===== src/rtl/monit_scheduler.sv =====
// monit_scheduler: periodic sample strobe, buffer fill tracking and one-frame-at-a-time transmit sequencing.
module monit_scheduler #(
  parameter int PERIOD_WIDTH   = 32,
  parameter int DEFAULT_PERIOD = 255,
  parameter int DEPTH          = 16,
  parameter int LEVEL_WIDTH    = 5,
  parameter int TX_TIMEOUT     = 65535
) (
  input  logic                    clk,
  input  logic                    rst,
  input  logic                    enable,
  input  logic                    periodLoad,
  input  logic [PERIOD_WIDTH-1:0] periodIn,
  input  logic                    doneTx,
  input  logic                    overflowClear,
  output logic                    wr_enable,
  output logic                    rd_enable,
  output logic                    startComm,
  output logic                    busy,
  output logic [LEVEL_WIDTH-1:0]  fillLevel,
  output logic                    overflow,
  output logic                    txError,
  output logic [15:0]             sampleCount
);
  localparam int TW = $clog2(TX_TIMEOUT + 1);
  typedef enum logic [2:0] {IDLE, POP, SETTLE, START, WAIT} state_t;
  state_t state_q, state_d;
  logic [PERIOD_WIDTH-1:0] period_q, period_d, cnt_q, cnt_d;
  logic [TW-1:0] tcnt_q, tcnt_d;
  logic [LEVEL_WIDTH-1:0] level_q, level_d;
  logic [15:0] scount_q, scount_d;
  logic wr_q, wr_d, rd_q, start_q, busy_q, ovf_q, ovf_d, txerr_q, txerr_d;
  logic due, pop, full, tx_to;
  always_comb begin
    due      = enable && !periodLoad && cnt_q == period_q;
    full     = level_q == LEVEL_WIDTH'(DEPTH);
    pop      = state_q == IDLE && enable && level_q != '0;
    period_d = periodLoad ? periodIn : period_q;
    cnt_d    = (!enable || periodLoad || due) ? '0 : cnt_q + PERIOD_WIDTH'(1);
    wr_d     = due && (!full || pop);
    level_d  = level_q + LEVEL_WIDTH'(wr_d) - LEVEL_WIDTH'(pop);
    scount_d = scount_q + 16'(wr_d);
    ovf_d    = (due && full && !pop) || (ovf_q && !overflowClear);
    tx_to    = state_q == WAIT && !doneTx && tcnt_q == TW'(TX_TIMEOUT);
    txerr_d  = tx_to || (txerr_q && !overflowClear);
  end
  // Outputs below are registered from the next state so they align with the state they describe.
  always_comb begin
    state_d = state_q;
    tcnt_d  = tcnt_q;
    case (state_q)
      IDLE:    state_d = pop ? POP : IDLE;
      POP:     state_d = SETTLE;
      SETTLE:  state_d = START;
      START: begin
        state_d = WAIT;
        tcnt_d  = '0;
      end
      WAIT: begin
        state_d = (doneTx || tx_to) ? IDLE : WAIT;
        tcnt_d  = (doneTx || tx_to) ? tcnt_q : tcnt_q + TW'(1);
      end
      default: state_d = IDLE;
    endcase
  end
  always_ff @(posedge clk or posedge rst) begin
    if (rst) begin
      state_q  <= IDLE;
      period_q <= PERIOD_WIDTH'(DEFAULT_PERIOD);
      cnt_q    <= '0;
      tcnt_q   <= '0;
      level_q  <= '0;
      scount_q <= '0;
      wr_q     <= 1'b0;
      rd_q     <= 1'b0;
      start_q  <= 1'b0;
      busy_q   <= 1'b0;
      ovf_q    <= 1'b0;
      txerr_q  <= 1'b0;
    end else begin
      state_q  <= state_d;
      period_q <= period_d;
      cnt_q    <= cnt_d;
      tcnt_q   <= tcnt_d;
      level_q  <= level_d;
      scount_q <= scount_d;
      wr_q     <= wr_d;
      rd_q     <= state_d == POP;
      start_q  <= state_d == START;
      busy_q   <= state_d != IDLE;
      ovf_q    <= ovf_d;
      txerr_q  <= txerr_d;
    end
  end
  assign wr_enable   = wr_q;
  assign rd_enable   = rd_q;
  assign startComm   = start_q;
  assign busy        = busy_q;
  assign fillLevel   = level_q;
  assign overflow    = ovf_q;
  assign txError     = txerr_q;
  assign sampleCount = scount_q;
endmodule


===== config.mk =====
export PLATFORM = asap7
export DESIGN_NAME = monit_scheduler
export DESIGN_NICKNAME = d
export VERILOG_FILES = /design/src/rtl/monit_scheduler.sv
export SDC_FILE = /design/constraint.sdc
export NUM_CORES = 1
export LEC_CHECK = 0
export BUFFER_PORTS_ARGS = -buffer_cell BUFx2_ASAP7_75t_R
export CAP_MARGIN = 0
export CORE_AREA = 1.5 1.5 18.7 15.5
export CORNER = WC
export CTS_CLUSTER_DIAMETER = 20
export DETAILED_ROUTE_END_ITERATION = 8
export DIE_AREA = 0 0 20.2 17
export PLACE_DENSITY = 0.53
export SETUP_SLACK_MARGIN = 20.0
export SYNTH_ARGS = -nofsm -noshare
export SYNTH_HDL_FRONTEND = slang
export SYNTH_SLANG_ARGS = --single-unit

===== constraint.sdc =====
# times in ps, capacitances in fF
create_clock -name clk -period 1150 [get_ports clk]
set_input_delay 115 -clock clk [delete_from_list [all_inputs] [get_ports clk]]
set_output_delay 115 -clock clk [all_outputs]
set_load 1 [all_outputs]

# After elaboration in Yosys (flattened, before gate mapping)
# Cells that the tools add are included.
# W data, S select, Z words.
# totals
ff_bits	110
out_inout_bits	27
input_bits	38
# op_classes
n_addsub	5
reduce_logical	28
n_eq_ne	10
mux	6
# ops
operator	n
$add A32 B1 Y32 const B	1
$eq A32 B32 Y1	1
$mux W32	1
$pmux W16 S2	1
$add A16 B1 Y16	1
$add A16 B1 Y16 const B	1
$eq A16 B16 Y1 const B	1
$mux W16	1
$pmux W3 S5	1
$logic_and A1 B1 Y1	11
$eq A3 B2 Y1 const B	3
$eq A3 B1 Y1 const B	2
$logic_not A1 Y1	6
$logic_or A1 B1 Y1	6
$add A5 B1 Y5	1
$eq A5 B5 Y1 const B	1
$reduce_bool A5 Y1	1
$sub A5 B1 Y5	1
$eq A3 B3 Y1 const B	1
$logic_not A3 Y1	1
$mux W3	1
$reduce_bool A3 Y1	1
$ne A2 B2 Y1 const B	1
$reduce_and A2 Y1	1
2 further kinds	2

# Depth between registers and ports, before layout
# Gate-level depths: netlist of run 1.
# depth
word_depth	7
ltp_mapped	12
mapped_depth_nobuf	12

# Least setup slack after synthesis of run 1
# OpenSTA, ideal clock, no wires.
# synth_path
path_type	register to register
startpoint	register cnt_q[0]
endpoint	register level_q[4], in the netlist fillLevel[4]
setup_time_ps	34.3
path_stages_with_launch	13
slack_ps	470.0
n_path_buf	0
arrival_ps	645.7
period_less_slack_ps	680.0
path_cell_list	DFFASRHQNx1 XOR2x2 OR4x1 OR5x1 OR3x1 OA21x2 AO21x1 AND2x2 FAx1 AND3x1 INVx1 AND2x2 XNOR2x2
# synth_via
elab_chain_len	5
# synth_rtl
item	line	text
start, declared	28	logic [PERIOD_WIDTH-1:0] period_q, period_d, cnt_q, cnt_d;
start signal, assigned	83	cnt_q <= cnt_d;
$eq A32 B32 Y1	35	due = enable && !periodLoad && cnt_q == period_q;
$logic_and A1 B1 Y1	35	
$logic_and A1 B1 Y1	40	wr_d = due && (!full || pop);
$add A5 B1 Y5	41	level_d = level_q + LEVEL_WIDTH'(wr_d) - LEVEL_WIDTH'(pop);
$sub A5 B1 Y5	41	
named net level_d[4]	30	logic [LEVEL_WIDTH-1:0] level_q, level_d;
end signal, assigned	85	level_q <= level_d;
end, declared	30	
# The timed path passes the listed nets, and every way through them passes these cells.
# A chain may end at the register's enable or synchronous reset.

# Worst setup path after layout of run 1
# Ends and elaborated chain as after synthesis.

==> flow_summary.ini, run 1 <==
[run_status]
status = finished clean

[route]
route.top_layer_used = M5
dr_wl_m3_um = 718
vias = 5162
wl_mm = 1.558
drt_iter0_drc = 177
wl_m4_um = 97
wl_per_cell_um = 1.995
dr.pass1.iters = 4
vias_per_cell = 6.609
ant_nets = 0
drt-m2-wl_um = 691
drc = 0

[die]
rows = 51
dieArea_um2 = 343.4
start_util_pct = 34.25
io_pins = 65
die_w_um = 20.20
die_h_um = 17
core_area_um2 = 236.5

[layout]
final_layout_size_suffix_gt1_share_pct = 30.78
final_area_um2 = 94.00
antennaDiodeCount = 0
seqCellArea_um2 = 41.70
multi_input_area_um2 = 35.31
nNetsFinal = 713
syn_to_final_growth_pct = 16.08
nFillCells = 1150

[clock_tree]
clk_latency_ps = 101
cts_buffer_depth = 2
post-cts-setup-buffers = 0
path_clk_slew_ps = 49
numCtsBuffers = 9
cts_resized = 0
cts-htree-levels = 3
hold_buffers = 0
cts_tree = built
cts.sinks = 110
ctsRootBufferMaster = BUFx4

[grt]
grt_usage_pct = 5.606
grt_pass1_vias = 4831
grt_first_pass_wirelength_mm = 2.480
grt_max_degree = 67
grt-ovfl-total = 0

[critical_path]
cpMostUsedCell = AND2x2
cp_slowest_cell = DFFASRHQNx1
crit_family = simple AND/OR/NAND/NOR gates
cp_max_fo = 6
cp_slowest_stage_delay_ps = 135
criticalPathCategory = reg2reg
path_cells = XOR2x2 -> OR4x1 -> OR5x1 -> OR3x1 -> OA21x2 -> AO21x1 -> AND2x2 -> FAx1 -> AND3x1 -> INVx1 -> AND2x2 -> XNOR2x2
arrival_ps = 801
start_kind = flop
required_ps = 1225
critPathBufInv = 1
crit_path_end_kind = flop

[timing]
tightest_slew_ps = 191.3
maxSlewViolCount = 0
skew_ps = 8.413
rsz0062_at_grt = no
hold_viol = 0
period_share_pct = 63.13
setup_tns_ps = 0
fmaxAchievable_ghz = 1.377
slew_headroom_pct = 40.22
setup_viol = 0
finalCriticalPeriod_ps = 726.0

[logic_synthesis]
synthAdderAreaFrac_pct = 0.2521
syn_avg_cell_area_um2 = 0.1594
ys_seq_area_share_pct = 51.49
synth_cell_types = 31
yosys_warnings = 1
ys_ff_latch = 110
yosys.area_share.simple_pct = 22.99
async_reset_ff_share_pct = 100.0
syn_inst = 508
synth_comb_area_leader = simple AND/OR/NAND/NOR gates
synth-compound-area-share_pct = 9.273
synth_top_flop_cell = DFFASRHQNx1
synth_area_um2 = 80.98
synth_xor_area_share_pct = 11.09

[power]
p_per_area_nw_per_um2 = 1888
p_leak_nw = 872.6
vdd_drop_max_mv = 0.5467

[run]
cap_violations = 0

[placement]
port_buffers = 64
gp_routability_congestion = 0.5597
dp_hpwl_mm = 1.165
dpl-instance-area_um2 = 92.04

[min_path]
hold_class = in2reg
## final timing paths
path / start / to / slack [ps] / cells after the start
max: cnt_q[0] / fillLevel[4] / 424 / 12
min: overflowClear / txError / 23 / 2
max reg2reg: cnt_q[0] / fillLevel[4] / 424 / 12
min reg2reg: txError / txError / 82 / 1
max in group asynchronous: rst / period_q[31] / 907 / 3
min in group asynchronous: rst / busy / 46 / 2
## report_power, final
| group | total [W] | leakage [nW] | switching, W | internal [W] |
|---|---|---|---|---|
| combinational | 0.0000453 | 603 | 0.0000211 | 0.0000236 |
| sequential | 0.0000802 | 235 | 0.00000833 | 0.0000716 |
| clock | 0.0000520 | 35.0 | 0.0000303 | 0.0000216 |
## sequential cells by signal, summed over array words and instances (netlist names), 3 cells and up
| name | flops |
|---|---|
| sampleCount | 16 |
| state_q | 3 |
| cnt_q | 32 |
| fillLevel | 5 |
| period_q | 32 |
| tcnt_q | 16 |
## area by class of cell
| type | count | share of cell area [%] |
|---|---|---|
| clock buffer | 12 | 1.629 |
| clock inverter | 4 | 0.4498 |
| inverter | 53 | 2.544 |
| multi-input combinational | 324 | 37.57 |
| sequential | 110 | 44.36 |
| tap | 102 | 3.164 |
| tie | 110 | 5.119 |
| timing repair buffer | 66 | 5.165 |
## cell families after synthesis
logic type	after synthesis
AND/OR/NAND/NOR	199
flip-flops	110
buffers and inverters	73
adder cells (fa/ha/maj)	1
other	1
AO/OA/AOI/OAI	68
XOR/XNOR	56
## cells in the final DEF (no fill, tap or decap), types with 3 or more instances in the layout
cell type and instances:
DFFASRHQNx1 110, TIEHIx1 110, BUFx2 65, NAND2x1 56, INVx1 51, AND3x1 36, XOR2x2 36, OA21x2 34
OR3x1 29, OR4x1 23, XNOR2x2 20, OAI21x1 16, AND2x2 16, OR5x1 14, BUFx4 9, OR2x2 8
AO21x1 5, OR2x4 5, OAI22x1 4, AND4x1 3, NOR2x1 3, AO22x1 3, BUFx10 3
## cell usage after synthesis (16+ instances only)
cell type / number / area, µm²
AND2x2: 16 / 1.400
INVx1: 53 / 2.318
OR3x1: 29 / 2.537
XNOR2x2: 20 / 3.208
NAND2x1: 56 / 4.899
XOR2x2: 36 / 5.774
OA21x2: 34 / 3.470
BUFx2: 18 / 1.312
AND3x1: 36 / 3.149
OAI21x1: 16 / 1.866
DFFASRHQNx1: 110 / 41.70
OR4x1: 23 / 2.347
## per-layer routing
metal | track usage (%) | vias up
M1 | - | 1922
M2 | 13.77 | 2955
M7 | 0 | -
M4 | 1.751 | 49
M3 | 10.41 | 236
M6 | 0 | 0
M5 | 1.605 | 0
## worst register-to-register path, stage by stage (launching register included)
cell and delay, ps:
DFFASRHQNx1 135, XOR2x2 60, OR4x1 50, OR5x1 73, OR3x1 70, OA21x2 50, AO21x1 41, AND2x2 36
FAx1 51, AND3x1 52, INVx1 13, AND2x2 30, XNOR2x2 42
## metrics by stage
| step | total power [W] | utilization, % | setup slack (ps) | hold slack [ps] | cells |
|---|---|---|---|---|---|
| 2_1_floorplan | 0.0001185 | - | 345.9 | 78.67 | 617 |
| 3_3_place_gp | 0.0001270 | 38.93 | 446.9 | 81.58 | 765 |
| 3_5_place_dp | 0.0001278 | 38.93 | 435.2 | 83.09 | 765 |
| 4_1_cts | 0.0001795 | 39.75 | 429.0 | 19.65 | 781 |
| 5_1_grt | 0.0001848 | 39.75 | 406.9 | 14.03 | 781 |
| 6_report | 0.0001775 | 39.75 | 424.0 | 22.88 | 781 |
(Power assumes the default switching activity.)
==> run 2: changes to the inputs <==
==> constraint.sdc (replaced) <==
# times in ps, capacitances in fF
create_clock -name clk -period 681 [get_ports clk]
set_input_delay 68.1 -clock clk [delete_from_list [all_inputs] [get_ports clk]]
set_output_delay 68.1 -clock clk [all_outputs]
set_load 1 [all_outputs]
==> run 2 against run 1 <==
Cell area is 5.8% higher; highest routed layer unchanged; critical path depth stayed put; setup slack worse by 410 ps; final cell count is 9.1% higher; first-iteration DRC count is 40% lower; critical path type unchanged; register-to-register slack worse by 410 ps; sequential cell count stayed put; worst hold slack worse by 2.8 ps; count of clock-buffer cells in the layout is 1 higher.
==> flow_summary.ini, run 2 (same netlist as run 1, synthesis figures left out) <==
[power]
switching_share_pct = 32.68
p_int_w = 0.0002043
clkPwrFrac_pct = 28.7
p_leak_nw = 959.2
vdd_drop_max_mv = 0.9120
seqPwrFrac_pct = 43.8
switching_power_w = 0.00009961
combPwrFrac_pct = 27.5
p_per_area_nw_per_um2 = 3065

[route]
vias_per_cell = 6.323
vias = 5387
drc = 0
ant_nets = 0
wl_mm = 1.588
wl_per_cell_um = 1.864
drt_iter0_drc = 106
dr.pass1.iters = 4

[timing]
finalCriticalPeriod_ps = 669.6
setup_viol = 0
tightest_slew_ps = 259.7
fmaxAchievable_ghz = 1.494
slew_headroom_pct = 18.86
hold_viol = 0
period_share_pct = 98.32
maxSlewViolCount = 0
rsz0062_at_grt = yes
skew_ps = 7.905

[layout]
final_cell_mix = BUFx2, DFFASRHQNx1, TIEHIx1
utilization_pct = 42.06
layout_commonest_cell = BUFx2
reg_top3 = cnt_q (32), period_q (32)
final_layout_size_suffix_gt1_share_pct = 37.33
nNetsFinal = 785
stdcell_count = 852
antennaDiodeCount = 0
syn_to_final_growth_pct = 22.81
final_area_um2 = 99.45

[grt]
grt_first_pass_wirelength_mm = 2.569
grt_max_degree = 62
grt_pass1_vias = 5139
grt_usage_pct = 5.724
grt-ovfl-total = 0

[placement]
placedCellCount = 797
port_buffers = 64
gp_routability_congestion = 0.5319
dp_hpwl_mm = 1.196
dpl-instance-area_um2 = 94.36

[critical_path]
start_kind = flop
arrival_ps = 741
required_ps = 752
rr_worst_depth = 12
criticalPathCategory = reg2reg
cp_max_fo = 3
crit_path_end_kind = flop

[die]
core_area_um2 = 236.5
die_h_um = 17
dieArea_um2 = 343.4
start_util_pct = 34.25
rows = 51
die_w_um = 20.20
io_pins = 65

[min_path]
hold_class = in2reg
hold_path_depth = 3

[clock_tree]
path_clk_slew_ps = 47
cts-htree-levels = 3
clk_latency_ps = 99
cts_tree = built
cts.sinks = 110
cts_buffer_depth = 2
ctsRootBufferMaster = BUFx4
numCtsBuffers = 9

[run]
cap_violations = 0

[run_status]
status = finished clean
[run 2: cell count changes in the layout (fill, tap and decap cells not counted), sizes merged]
cell	delta
BUF	+73
CKINVDC	+1
INV	-3
[run 2: final cells by class]
| cell class | instances | area, µm² |
|---|---|---|
| fill | 1213 | 137.0 |
| sequential | 110 | 41.70 |
| multi-input combinational | 324 | 35.31 |
| timing repair buffer | 138 | 10.10 |
| tie | 110 | 4.811 |
| tap | 102 | 2.974 |
| inverter | 53 | 2.406 |
| clock buffer | 13 | 1.706 |
| clock inverter | 2 | 0.4374 |
[run 2: timing repair]
action | CTS | global route
resized for setup | 0 | 2
setup buffers | 5 | 0
hold buffers | 33 | 2
gates cloned | 0 | 0
pin swaps | 1 | 3
setup endpoints to repair | 1 | 3
hold endpoints to repair | 33 | 6
[run 2: layer usage]
layer  vias to the layer above  wire, µm  GRT usage, %
M1                        2065         -             -
M2                        3072       706         14.06
M3                         203       742         10.98
M4                          47        88         1.401
M5                           0        51         1.569
M6                           0         0             0
M7                           -         0             0
[run 2: final timing paths]
kind / start / end / slack, ps
max in group asynchronous: rst / fillLevel[3] / 434
min in group asynchronous: rst / period_q[26] / 23
worst min register to register: txError / txError / 81
worst min-delay path: periodIn[26] / period_q[26] / 20
worst max-delay path: period_q[7] / fillLevel[4] / 11
worst max register to register: period_q[7] / fillLevel[4] / 11
[run 2: power by group through the flow]
stage	Combinational, W	Clock, W	Sequential (W)
3_3_place_gp	0.0000799	0	0.000137
2_1_floorplan	0.0000630	0	0.000136
5_1_grt	0.0000886	0.0000937	0.000135
4_1_cts	0.0000842	0.0000896	0.000134
3_5_place_dp	0.0000805	0	0.000137
6_report	0.0000838	0.0000874	0.000134
[run 2: critical path, cell delays in order, from the launching register on]
cell and delay (ps):
DFFASRHQNx1 111, XOR2x2 48, OR4x1 63, OR4x1 72, OR3x1 55, OA21x2 41, AO21x1 37, AND2x2 34
FAx1 49, AND3x1 49, INVx1 13, AND2x2 29, XNOR2x2 42
[run 2: metrics by stage]
stage / setup WS [ps] / hold WS (ps) / power, W / TNS [ps]
after global routing: -4.938 / 11.73 / 0.0003169 / -4.938
after detailed placement: 8.539 / 81.87 / 0.0002176 / 0
after global placement: 15.29 / 81.54 / 0.0002165 / 0
final: 11.44 / 20.11 / 0.0003048 / 0
after floorplan: 2.686 / 60.17 / 0.0001994 / 0
after CTS: 11.00 / 1.597 / 0.0003073 / 0
